File: src/rtl/data_sync_mc_if.sv
// data_sync_mc_if: per-channel enable/data/handshake bundle for data_sync_mc.
interface data_sync_mc_if #(
   parameter int NUM_CHANNELS = 2,
   parameter int BUS_WIDTH = 8
);
   logic [NUM_CHANNELS-1:0] bus_enable;
   logic [NUM_CHANNELS*BUS_WIDTH-1:0] unsync_bus;
   logic [NUM_CHANNELS-1:0] sync_ack;
   logic [NUM_CHANNELS-1:0] overrun_clr;
   logic [NUM_CHANNELS*BUS_WIDTH-1:0] sync_bus;
   logic [NUM_CHANNELS-1:0] enable_pulse;
   logic [NUM_CHANNELS-1:0] sync_valid;
   logic [NUM_CHANNELS-1:0] overrun;
   modport master (
      output bus_enable, unsync_bus, sync_ack, overrun_clr,
      input sync_bus, enable_pulse, sync_valid, overrun
   );
   modport slave (
      input bus_enable, unsync_bus, sync_ack, overrun_clr,
      output sync_bus, enable_pulse, sync_valid, overrun
   );
endinterface

File: src/rtl/data_sync_mc.sv
// data_sync_mc: multi-channel enable-qualified bus synchronizer with valid/ack hold.
// Sticky overrun tracking is built only when DATA_SYNC_OVERRUN_EN is defined.
module data_sync_mc #(
   parameter int NUM_CHANNELS = 2,
   parameter int BUS_WIDTH = 8,
   parameter int NUM_STAGES = 2,
   parameter int EN_MODE = 0
) (
   input logic CLK,
   input logic RST,
   data_sync_mc_if.slave io
);
   if (NUM_STAGES < 2) begin : g_bad_stages
      $error("data_sync_mc: NUM_STAGES must be >= 2");
   end
   logic [NUM_CHANNELS-1:0][NUM_STAGES-1:0] sync_q, sync_d;
   logic [NUM_CHANNELS-1:0][BUS_WIDTH-1:0] bus_q, bus_d;
   logic [NUM_CHANNELS-1:0] en_prev_q, en_prev_d;
   logic [NUM_CHANNELS-1:0] pulse_q, pulse_d;
   logic [NUM_CHANNELS-1:0] valid_q, valid_d;
   logic [NUM_CHANNELS-1:0] ovr_q, ovr_d;
   logic [NUM_CHANNELS-1:0] qual;
   always_comb begin
      for (int c = 0; c < NUM_CHANNELS; c++) begin
         sync_d[c] = {sync_q[c][NUM_STAGES-2:0], io.bus_enable[c]};
         en_prev_d[c] = sync_q[c][NUM_STAGES-1];
         qual[c] = (EN_MODE == 1) ? (sync_q[c][NUM_STAGES-1] ^ en_prev_q[c])
                                  : (sync_q[c][NUM_STAGES-1] & ~en_prev_q[c]);
         bus_d[c] = qual[c] ? io.unsync_bus[c*BUS_WIDTH +: BUS_WIDTH] : bus_q[c];
         pulse_d[c] = qual[c];
         valid_d[c] = qual[c] | (valid_q[c] & ~io.sync_ack[c]);
`ifdef DATA_SYNC_OVERRUN_EN
         // a capture that lands on unacked data sets the flag; set beats clear
         ovr_d[c] = (qual[c] & valid_q[c] & ~io.sync_ack[c]) | (ovr_q[c] & ~io.overrun_clr[c]);
`else
         ovr_d[c] = 1'b0;
`endif
      end
   end
`ifndef DATA_SYNC_OVERRUN_EN
   logic unused_clr;
   assign unused_clr = ^io.overrun_clr;
`endif
   always_ff @(posedge CLK) begin
      if (!RST) begin
         sync_q <= '0;
         en_prev_q <= '0;
         bus_q <= '0;
         pulse_q <= '0;
         valid_q <= '0;
         ovr_q <= '0;
      end else begin
         sync_q <= sync_d;
         en_prev_q <= en_prev_d;
         bus_q <= bus_d;
         pulse_q <= pulse_d;
         valid_q <= valid_d;
         ovr_q <= ovr_d;
      end
   end
   assign io.sync_bus = bus_q;
   assign io.enable_pulse = pulse_q;
   assign io.sync_valid = valid_q;
   assign io.overrun = ovr_q;
endmodule
File: src/flat_wrapper.sv
// flat-port wrapper written by rule: the top's interface ports become plain ports
module data_sync_mc_flat 
#(
   parameter int NUM_CHANNELS = 2,
   parameter int BUS_WIDTH = 8,
   parameter int NUM_STAGES = 2,
   parameter int EN_MODE = 0
)
  (CLK, RST, io_bus_enable, io_unsync_bus, io_sync_ack, io_overrun_clr, io_sync_bus, io_enable_pulse, io_sync_valid, io_overrun);
  data_sync_mc_if #(.NUM_CHANNELS(NUM_CHANNELS), .BUS_WIDTH(BUS_WIDTH)) io_i ();
  input logic CLK;
  input logic RST;
  input wire logic [$bits(io_i.bus_enable)-1:0] io_bus_enable;
  input wire logic [$bits(io_i.unsync_bus)-1:0] io_unsync_bus;
  input wire logic [$bits(io_i.sync_ack)-1:0] io_sync_ack;
  input wire logic [$bits(io_i.overrun_clr)-1:0] io_overrun_clr;
  output wire logic [$bits(io_i.sync_bus)-1:0] io_sync_bus;
  output wire logic [$bits(io_i.enable_pulse)-1:0] io_enable_pulse;
  output wire logic [$bits(io_i.sync_valid)-1:0] io_sync_valid;
  output wire logic [$bits(io_i.overrun)-1:0] io_overrun;
  assign io_i.bus_enable = io_bus_enable;
  assign io_i.unsync_bus = io_unsync_bus;
  assign io_i.sync_ack = io_sync_ack;
  assign io_i.overrun_clr = io_overrun_clr;
  assign io_sync_bus = io_i.sync_bus;
  assign io_enable_pulse = io_i.enable_pulse;
  assign io_sync_valid = io_i.sync_valid;
  assign io_overrun = io_i.overrun;
  data_sync_mc #(.NUM_CHANNELS(NUM_CHANNELS), .BUS_WIDTH(BUS_WIDTH), .NUM_STAGES(NUM_STAGES), .EN_MODE(EN_MODE)) u_core (.CLK(CLK), .RST(RST), .io(io_i));
endmodule
File: config.mk
export PLATFORM = ihp-sg13g2
export DESIGN_NAME = data_sync_mc_flat
export DESIGN_NICKNAME = d
export VERILOG_FILES = /design/src/rtl/data_sync_mc_if.sv /design/src/rtl/data_sync_mc.sv /design/src/flat_wrapper.sv
export SDC_FILE = /design/constraint.sdc
export NUM_CORES = 1
export LEC_CHECK = 0
export ABC_AREA = 1
export ABC_CLOCK_PERIOD_IN_PS = 1900
export BUFFER_PORTS_ARGS = -buffer_cell sg13g2_buf_1
export CORE_MARGIN = 18
export CORE_UTILIZATION = 34
export CTS_CLUSTER_DIAMETER = 50
export DETAILED_ROUTE_END_ITERATION = 12
export GPL_ROUTABILITY_DRIVEN = 0
export PLACE_DENSITY_LB_ADDON = 0.3
export REMOVE_ABC_BUFFERS = 1
export SYNTH_ARGS = -nofsm -noshare
export SYNTH_HDL_FRONTEND = slang
export SYNTH_SLANG_ARGS = --single-unit
File: constraint.sdc
create_clock -name CLK -period 1.9 [get_ports CLK]
set_input_delay 0.095 -clock CLK [delete_from_list [all_inputs] [get_ports CLK]]
set_output_delay 0.095 -clock CLK [all_outputs]
set_load 0.1 [all_outputs]
==> flow_summary.toml, run 1 <==
[pwr]
pwr-share-clk_pct = 19.3
p_int_w = 0.000901
switching_share_pct = 20.5
power.density_mw_per_mm2 = 417
ir_worst_vdd_mv = 1.26
combPwrFrac_pct = 12.4
p_switching_w = 0.000233
total_power_w = 0.00113
cellLeakagePower_nw = 207
seqPwrFrac_pct = 68.2

[logic_synthesis]
netlist_instances = 139
yosys_warnings = 1
netlist_area_mm2 = 0.00214
synthDistinctLibCells = 15
synth_area_per_cell_um2 = 15.4
synth_seq_area_share_pct = 59.4
yosys_register_bits = 26

[floorplanning]
die_area_mm2 = 0.0133
io_pins = 46
num_tap_cells = 0
initial_core_util_pct = 36.0
die_w_um = 115
core_area_mm2 = 0.00595
die_h_um = 115
rows = 20

[timing]
max-slew-margin-rel_pct = 82.8
tightest_slew_ns = 0.432
fmax_mhz = 1180
fin_tns_setup_ns = 0
timing.final.crit_share_pct = 44.7
hold_violations = 0
drv_slew = 0
fin_skew_ns = 0.00510
finalSetupViolCount = 0
period_minus_slack_ns = 0.849
rsz0062_at_grt = "no"
drv_fanout = 0

[critical_path]
crit_type = "register to primary output"
crit_path_cell_trace = "buf_1"
crit_arrival_ns = 0.75
rrSetupSlack_ns = 1.14
ff2ff_path_depth = 5
path_delay_family = "buffers and inverters"
cp_slowest_cell = "buf_1"
r2r_end = "u_core.io.sync_bus[13]$_SDFFE_PN0P_"
cp-startpoint = "u_core.io.sync_bus[12]$_SDFFE_PN0P_"
r2r-start = "u_core.en_prev_d[1]$_SDFF_PN0_"
endpoint_kind = "primary output"
worstSetupStartpointType = "register"
path_max_fanout = 2
critPathBufInv = 1
worstPathRequired_ns = 1.80
slowest_delay_ns = 0.35

[route]
dr.pass1.iters = 2
vias = 846
wl_metal3_um = 1780
drc = 0
wl_um = 3570
wl_metal4_um = 0
drt_iter0_markers = 25
avgViaCountPerCell = 3.95
wl_per_cell_um = 16.7
drt-metal2-wl_um = 1780
antenna_left = 0

[global_routing]
grt_max_degree = 9
grt_pass1_vias = 913
grt.overflow.total = 0
grt.total_usage_pct = 4.14
grt_pass1_wl_um = 5900
grt_antenna_before_repair = 0

[clock_tree]
cts_hold_buf = 0
clock_path_buffers = 2
clock_sinks = 26
clk_pin_slew_ns = 0.05
cts_tree = "done"
cts.htree.levels = 2
clkLatencyLatePin_ns = 0.20
cts_buffers = 5
clock-root-buffer = "buf_4"
cts_setup_buffers = 0
ctsResizeCount = 0

[status]
status = "finished clean"

[layout]
drive_above_1_share_pct = 6.07
final_common_cell = "buf_1"
final_cell_mix = "buf_1 (46), nand2_1 (38), dfrbpq_1 (26), tiehi (26), inv_1 (25)"
area_delta_synth_final_pct = 26.8
antenna_cells = 0
fill_cells = 386
finalNetCount = 238

[min_path]
hold_start = "io_bus_enable[0]"
min_to = "u_core.sync_d[1]$_SDFF_PN0_"
min_path_type = "input port to register"
min_path_cells = 3

[placed_design]
hpwl_um = 2900
portBuffers = 41

[flow_run]
drv_cap = 0
-- worst max path at each step --
stage	end	slack, ns	depth (start not counted)
6_report	io_sync_bus[12]	1.05	1
5_1_grt	io_sync_bus[15]	1.00	1
4_1_cts	io_sync_bus[15]	1.04	1
3_5_place_dp	u_core.io.sync_bus[1]$_SDFFE_PN0P_	1.06	5
3_3_place_gp	u_core.io.sync_bus[4]$_SDFFE_PN0P_	1.07	5
2_1_floorplan	u_core.io.sync_bus[10]$_SDFFE_PN0P_	1.13	4
-- worst min-delay path: cells and delay by family --
family	cells	cell delay [ns]
buffers and inverters	2	0.07
AND/OR/NAND/NOR	1	0.03
-- cells in the mapped netlist --
library cell,n,share of area (%)
nor2b_1,16,6.8
inv_4,2,1.0
inv_2,2,0.68
dfrbpq_1,26,59
nor2_1,2,0.68
nand2_1,38,13
nand2_2,2,1.0
nor2_2,2,1.0
buf_1,2,0.68
tiehi,1,0.34
nand2b_1,18,7.6
inv_1,23,5.8
buf_2,2,0.85
a21oi_1,2,0.85
tielo,1,0.34
-- registers in the layout (all words and copies together) (netlist names) --
name	cells
u_core.en_prev_q	2
u_core.io.sync_bus	16
u_core.io.sync_valid	2
u_core.en_prev_d	2
u_core.sync_d	2
u_core.io.enable_pulse	2
-- layer usage --
layer | vias up | share of wire (%) | GRT usage (%)
Metal1 | 538 | - | -
Metal2 | 308 | 50 | 10.2
Metal3 | 0 | 50 | 6.79
Metal4 | 0 | 0 | 0
Metal5 | - | 0 | 0
-- power groups by stage --
stage / clock (W) / sequential (W) / combinational [W]
after global placement: 0 / 0.000783 / 0.000141
after detailed placement: 0 / 0.000784 / 0.000141
final: 0.000219 / 0.000774 / 0.000141
after CTS: 0.000230 / 0.000773 / 0.000142
after global routing: 0.000250 / 0.000774 / 0.000153
after floorplan: 0 / 0.000847 / 0.0000467
-- cells by family after synthesis --
family          count (synthesis)  share of synthesized area (%)
compound gates                  2                          0.847
buf+inv                        31                           9.06
flops                          26                           59.4
other cells                     2                          0.677
simple gates                   78                           30.0
-- per-stage QoR --
step	util (%)	std cells	area [um^2]	hold WS [ns]	setup WS, ns
final	45.6	214	2720	0.0365	1.05
after global routing	45.6	214	2720	0.0230	1.00
after CTS	45.6	214	2720	0.0272	1.04
after global placement	44.2	207	2630	0.239	1.07
after detailed placement	44.2	207	2630	0.240	1.06
after floorplan	-	161	2300	0.174	1.13
-- cell type report --
class	instances	area, um^2	share of cell area [%]
inverter	27	161	5.95
multi-input combinational	80	660	24.3
sequential	26	1270	46.9
clock buffer	5	72.6	2.67
tie	28	203	7.48
timing repair buffer	46	334	12.3
clock inverter	2	10.9	0.401
No activity file was read; power rests on OpenSTA's default activity.
==> run 2, diff against run 1 <==
Settings changed: ABC_AREA 1 to 0, ABC_CLOCK_PERIOD_IN_PS 1900 to 800.
Clock period 1.9 ns to 0.8 ns, I/O delays scaled along.
==> run 2 against run 1 <==
  * Register-to-register slack got worse by 1.0 ns
  * Flip-flop and latch count unchanged
  * Cell count is 17% lower
  * Global-route usage decreased by 0.52 points
  * Sequential share of layout area fell by 1.5 points
  * Largest cell class unchanged
==> flow_summary.toml, run 2 <==
[status]
status = "finished clean"

[route]
vias = 742
drc = 0
avgViaCountPerCell = 4.19
wl_um = 3320
antenna_left = 0
drt_iter0_markers = 23
dr.pass1.iters = 2
wl_per_cell_um = 18.8

[critical_path]
slowest_delay_ns = 0.20
r2r-start = "u_core.en_prev_d[1]$_SDFF_PN0_"
critPathBufInv = 1
path_max_fanout = 8
ff2ff_path_depth = 3
crit_path_cell_trace = "nor2b_2, buf_8, mux2_1"
rrSetupSlack_ns = 0.11
crit_type = "register to register"
cp_slowest_cell = "dfrbpq_1"
path_delay_family = "flip-flops"
worstPathRequired_ns = 0.88
worstSetupStartpointType = "register"
r2r_end = "u_core.io.sync_bus[11]$_SDFFE_PN0P_"
crit_arrival_ns = 0.76
endpoint_kind = "register"

[timing]
fin_tns_setup_ns = 0
drv_slew = 0
setup_ws_ns = 0.114
hold_ws_ns = 0.0455
fmax_mhz = 1460
period_minus_slack_ns = 0.686
max-slew-margin-rel_pct = 91.2
rsz0062_at_grt = "no"
fin_skew_ns = 0.00533
hold_violations = 0
tightest_slew_ns = 0.220
drv_fanout = 0
timing.final.crit_share_pct = 85.8
finalSetupViolCount = 0

[pwr]
cellLeakagePower_nw = 236
power.density_mw_per_mm2 = 938
total_power_w = 0.00263
ir_worst_vdd_mv = 7.79

[placed_design]
postPlaceCellArea_mm2 = 0.00269
pre_cts_ws_ns = 0.0724
hpwl_um = 2740
portBuffers = 41

[min_path]
min_to = "u_core.io.sync_valid[1]$_SDFF_PN0_"
hold_start = "io_sync_ack[1]"
min_path_type = "input port to register"
min_path_cells = 3

[global_routing]
grt_pass1_vias = 852
grt_antenna_before_repair = 0
grt.total_usage_pct = 3.62
grt_pass1_wl_um = 5280
grt_max_degree = 9
grt.overflow.total = 0

[floorplanning]
die_w_um = 117
io_pins = 46
rows = 21
num_tap_cells = 0
die_h_um = 117
initial_core_util_pct = 34.7
die_area_mm2 = 0.0136
core_area_mm2 = 0.00636

[layout]
final_cell_mix = "and2_1 (38), dfrbpq_1 (26), tiehi (26), buf_1 (23), buf_2 (21)"
fill_cells = 396
drive_above_1_share_pct = 18.6
stdcell_area_mm2 = 0.00281
largest_reg_flops = 16
antenna_cells = 0
area_delta_synth_final_pct = 26.9
finalNetCount = 201
final_common_cell = "and2_1"

[flow_run]
drv_cap = 0

[logic_synthesis]
netlist_area_mm2 = 0.00221
yosys_warnings = 1
synth_flop_cell = "dfrbpq_1"
synth_top_area_share_pct = 57.6
synth_area_per_cell_um2 = 21.9
synth_seq_area_share_pct = 57.6
netlist_instances = 101
yosysMostFrequentCell = "and2_1"
yosys.area.top_type = "dfrbpq_1"
synthDistinctLibCells = 15
synth.area.top_cells = "dfrbpq_1 (58%), and2_1 (16%), mux2_1 (13%), buf_16 (4.1%), buf_8 (3.2%)"
yosys_register_bits = 26
synth_common_cells = "and2_1 (38), dfrbpq_1 (26), mux2_1 (16), nand2b_1 (4), buf_8 (3)"

[clock_tree]
cts_buffers = 5
cts.htree.levels = 2
clkLatencyLatePin_ns = 0.19
cts_tree = "done"
clk_pin_slew_ns = 0.05
ctsResizeCount = 0
cts_hold_buf = 2
cts_setup_buffers = 0
clock_path_buffers = 2
clock_sinks = 26
clock-root-buffer = "buf_4"
-- run 2: cell count changes in the layout (fill, tap and decap cells not counted), sizes merged --
cell / before / now
dlygate4sd3: 0 / 2
and2: 0 / 38
nand2: 40 / 0
mux2: 0 / 16
nor2: 4 / 1
buf: 51 / 54
nor2b: 16 / 3
nand2b: 18 / 4
inv: 29 / 3
-- run 2: worst max path at each step --
stage / start / endpoint / cells past startpoint
after floorplan: u_core.io.sync_bus[0]$_SDFFE_PN0P_ / u_core.io.sync_bus[0]$_SDFFE_PN0P_ / 2
after CTS: u_core.en_prev_d[1]$_SDFF_PN0_ / u_core.io.sync_bus[8]$_SDFFE_PN0P_ / 3
after global routing: u_core.en_prev_d[1]$_SDFF_PN0_ / u_core.io.sync_bus[8]$_SDFFE_PN0P_ / 3
final: u_core.en_prev_d[1]$_SDFF_PN0_ / u_core.io.sync_bus[11]$_SDFFE_PN0P_ / 3
after global placement: RST / u_core.io.sync_bus[9]$_SDFFE_PN0P_ / 5
after detailed placement: RST / u_core.io.sync_bus[15]$_SDFFE_PN0P_ / 5
-- run 2: worst register-to-register path, delay by kind of cell (launching register included) --
kind                   cells  stage delay [ns]
multiplexers               1             0.16
buffers and inverters      1             0.10
AND/OR/NAND/NOR            1             0.12
flip-flops                 1             0.20
-- run 2: where the power goes --
group | total, W | switching [W] | internal, W
clock | 0.000505 | 0.000267 | 0.000238
combinational | 0.000308 | 0.000197 | 0.000111
sequential | 0.00182 | 0.0000115 | 0.00181
total | 0.00263 | 0.000475 | 0.00215
-- run 2: per-stage QoR --
step                      util (%)  std cells
final                         44.1        177
after global routing          44.1        177
after CTS                     44.1        177
after detailed placement      42.3        168
after global placement        42.3        168
after floorplan                  -        119
-- run 2: kinds of logic after synthesis --
group / Yosys count / synth area share [%]
DFF: 26 / 57.6
muxes: 16 / 13.1
buffers and inverters: 9 / 8.62
and+or+nand+nor: 46 / 19.1
AOI/OAI and AO/OA: 2 / 0.821
other: 2 / 0.657
-- run 2: cell type report --
| type | count | area [um^2] | share of cell area [%] |
|---|---|---|---|
| sequential | 26 | 1270 | 45.4 |
| multi-input combinational | 64 | 731 | 26.1 |
| timing repair buffer | 51 | 508 | 18.1 |
| tie | 28 | 203 | 7.24 |
| clock buffer | 5 | 72.6 | 2.59 |
| clock inverter | 2 | 10.9 | 0.388 |
| inverter | 1 | 5.44 | 0.194 |
-- run 2: routing by layer --
metal	up-vias	GRT usage, %	wire, um	part of all wire [%]
Metal5	-	0	0	0
Metal4	0	0	0	0
Metal3	0	5.10	1190	36
Metal2	279	10.0	2130	64
Metal1	463	-	-	-
==> run 3, diff against run 2 <==
Settings changed: ABC_AREA 0 to 1, SETUP_SLACK_MARGIN set to 0.02.
==> run 3 against run 2 <==
  * Register-to-register slack about the same
  * Via count increased by 17%
  * Largest power group unchanged
  * Wire length increased by 8.0%
  * Die area decreased by 2.1%
  * Hold slack got worse by 0.014 ns
  * Global-route usage increased by 0.45 points
  * Design area increased by 0.39%
  * Power increased by 3.2%
  * Critical endpoint is now u_core.io.sync_bus[5]$_SDFFE_PN0P_
  * Flip-flop and latch count unchanged
  * First-iteration DRC count decreased by 39%
==> flow_summary.toml, run 3 (synthesis results as in run 1) <==
[status]
status = "finished clean"

[critical_path]
path_max_fanout = 8
crit_arrival_ns = 0.77
crit_type = "register to register"
slowest_delay_ns = 0.23
crit_path_cell_trace = "inv_4, nor2_2, nand2b_1, nor2b_1"
worstPathRequired_ns = 0.88
critPathBufInv = 1
cp_slowest_cell = "dfrbpq_1"
worstSetupStartpointType = "register"
path_delay_family = "simple AND/OR/NAND/NOR gates"
endpoint_kind = "register"

[timing]
tightest_slew_ns = 0.223
hold_violations = 0
period_minus_slack_ns = 0.690
drv_fanout = 0
fin_tns_setup_ns = 0
finalSetupViolCount = 0
hold_ws_ns = 0.0314
drv_slew = 0
fmax_mhz = 1450
rsz0062_at_grt = "no"
max-slew-margin-rel_pct = 91.1
timing.final.crit_share_pct = 86.2
fin_skew_ns = 0.00281

[layout]
multi_input_area_um2 = 660
stdcell_area_mm2 = 0.00282
area_delta_synth_final_pct = 31.4
finalNetCount = 242
largest_reg_flops = 16
fill_cells = 385
final_cell_mix = "nand2_1 (38), buf_1 (26), tiehi (26), inv_1 (25), dfrbpq_1 (25)"
antenna_cells = 0
seq_area_mm2 = 0.00128
drive_above_1_share_pct = 16.5
final_common_cell = "nand2_1"

[route]
wl_metal4_um = 9
dr.pass1.iters = 4
avgViaCountPerCell = 3.98
vias = 868
drt-metal2-wl_um = 1760
wl_um = 3590
wl_metal3_um = 1820
drt_iter0_markers = 14
wl_per_cell_um = 16.5
drc = 0
antenna_left = 0

[placed_design]
postPlaceCellArea_mm2 = 0.00269
portBuffers = 41
hpwl_um = 2920

[global_routing]
grt_antenna_before_repair = 0
grt_pass1_vias = 953
grt_max_degree = 9
grt_pass1_wl_um = 5850
grt.total_usage_pct = 4.06
grt.overflow.total = 0

[floorplanning]
io_pins = 46
die_h_um = 115
initial_core_util_pct = 36.0
core_area_mm2 = 0.00595
die_w_um = 115
die_area_mm2 = 0.0133
rows = 20
num_tap_cells = 0

[clock_tree]
clock_sinks = 26
cts.htree.levels = 2
cts_tree = "done"
clock_path_buffers = 2
clock-root-buffer = "buf_4"
cts_buffers = 5
clkLatencyLatePin_ns = 0.19
clk_pin_slew_ns = 0.05

[pwr]
power.density_mw_per_mm2 = 964
ir_worst_vdd_mv = 5.85
cellLeakagePower_nw = 203

[min_path]
min_path_type = "input port to register"

[flow_run]
drv_cap = 0
==> run 3: per-layer routing <==
layer   vias up  track usage [%]  share of wire (%)
Metal5        -                0                  0
Metal4        0                0               0.25
Metal3        2             7.28                 51
Metal2      318             9.17                 49
Metal1      548                -                  -
==> run 3: repair_timing <==
item / 4_1_cts / 5_1_grt
endpoints found under the hold margin: 2 / 0
setup buffers: 0 / 1
endpoints found under the setup margin: 0 / 2
hold buffers: 2 / 0
gates resized for setup: 0 / 1
==> run 3: path summary, 6_finish.rpt <==
path,depth (start not counted),slack [ns],endpoint,from
worst min-delay path,3,0.03,u_core.io.sync_valid[0]$_SDFF_PN0_,io_sync_ack[0]
worst min register to register,2,0.26,u_core.en_prev_d[1]$_SDFF_PN0_,u_core.sync_d[3]$_SDFF_PN0_
worst max-delay path,4,0.11,u_core.io.sync_bus[5]$_SDFFE_PN0P_,u_core.en_prev_d[0]$_SDFF_PN0_
worst max register to register,4,0.11,u_core.io.sync_bus[5]$_SDFFE_PN0P_,u_core.en_prev_d[0]$_SDFF_PN0_
==> run 3: worst min-delay path: cells and delay by family <==
kind            cells  cell delay [ns]
buf+inv             1             0.05
simple gates        1             0.06
compound gates      1             0.05
==> run 3: cell type report <==
class	count	share of cell area, %
Clock buffer	5	2.58
Clock inverter	2	0.387
Inverter	27	5.73
Multi-Input combinational cell	80	23.5
Sequential cell	26	45.3
Tie cell	28	7.22
Timing Repair Buffer	50	15.3
==> run 3: power by group <==
group          total (W)  internal (W)  switching (W)
combinational   0.000356      0.000100       0.000255
clock           0.000521      0.000239       0.000282
sequential       0.00184       0.00182      0.0000167
==> run 3: through the flow <==
step | worst slack [ns] | std cells | power (W) | util (%)
floorplan | 0.0287 | 161 | 0.00212 | -
global placement | 0.108 | 208 | 0.00221 | 45.2
detailed placement | 0.0874 | 208 | 0.00221 | 45.2
CTS | 0.0663 | 217 | 0.00274 | 47.2
global route | 0.0227 | 218 | 0.00282 | 47.3
finish | 0.110 | 218 | 0.00271 | 47.3
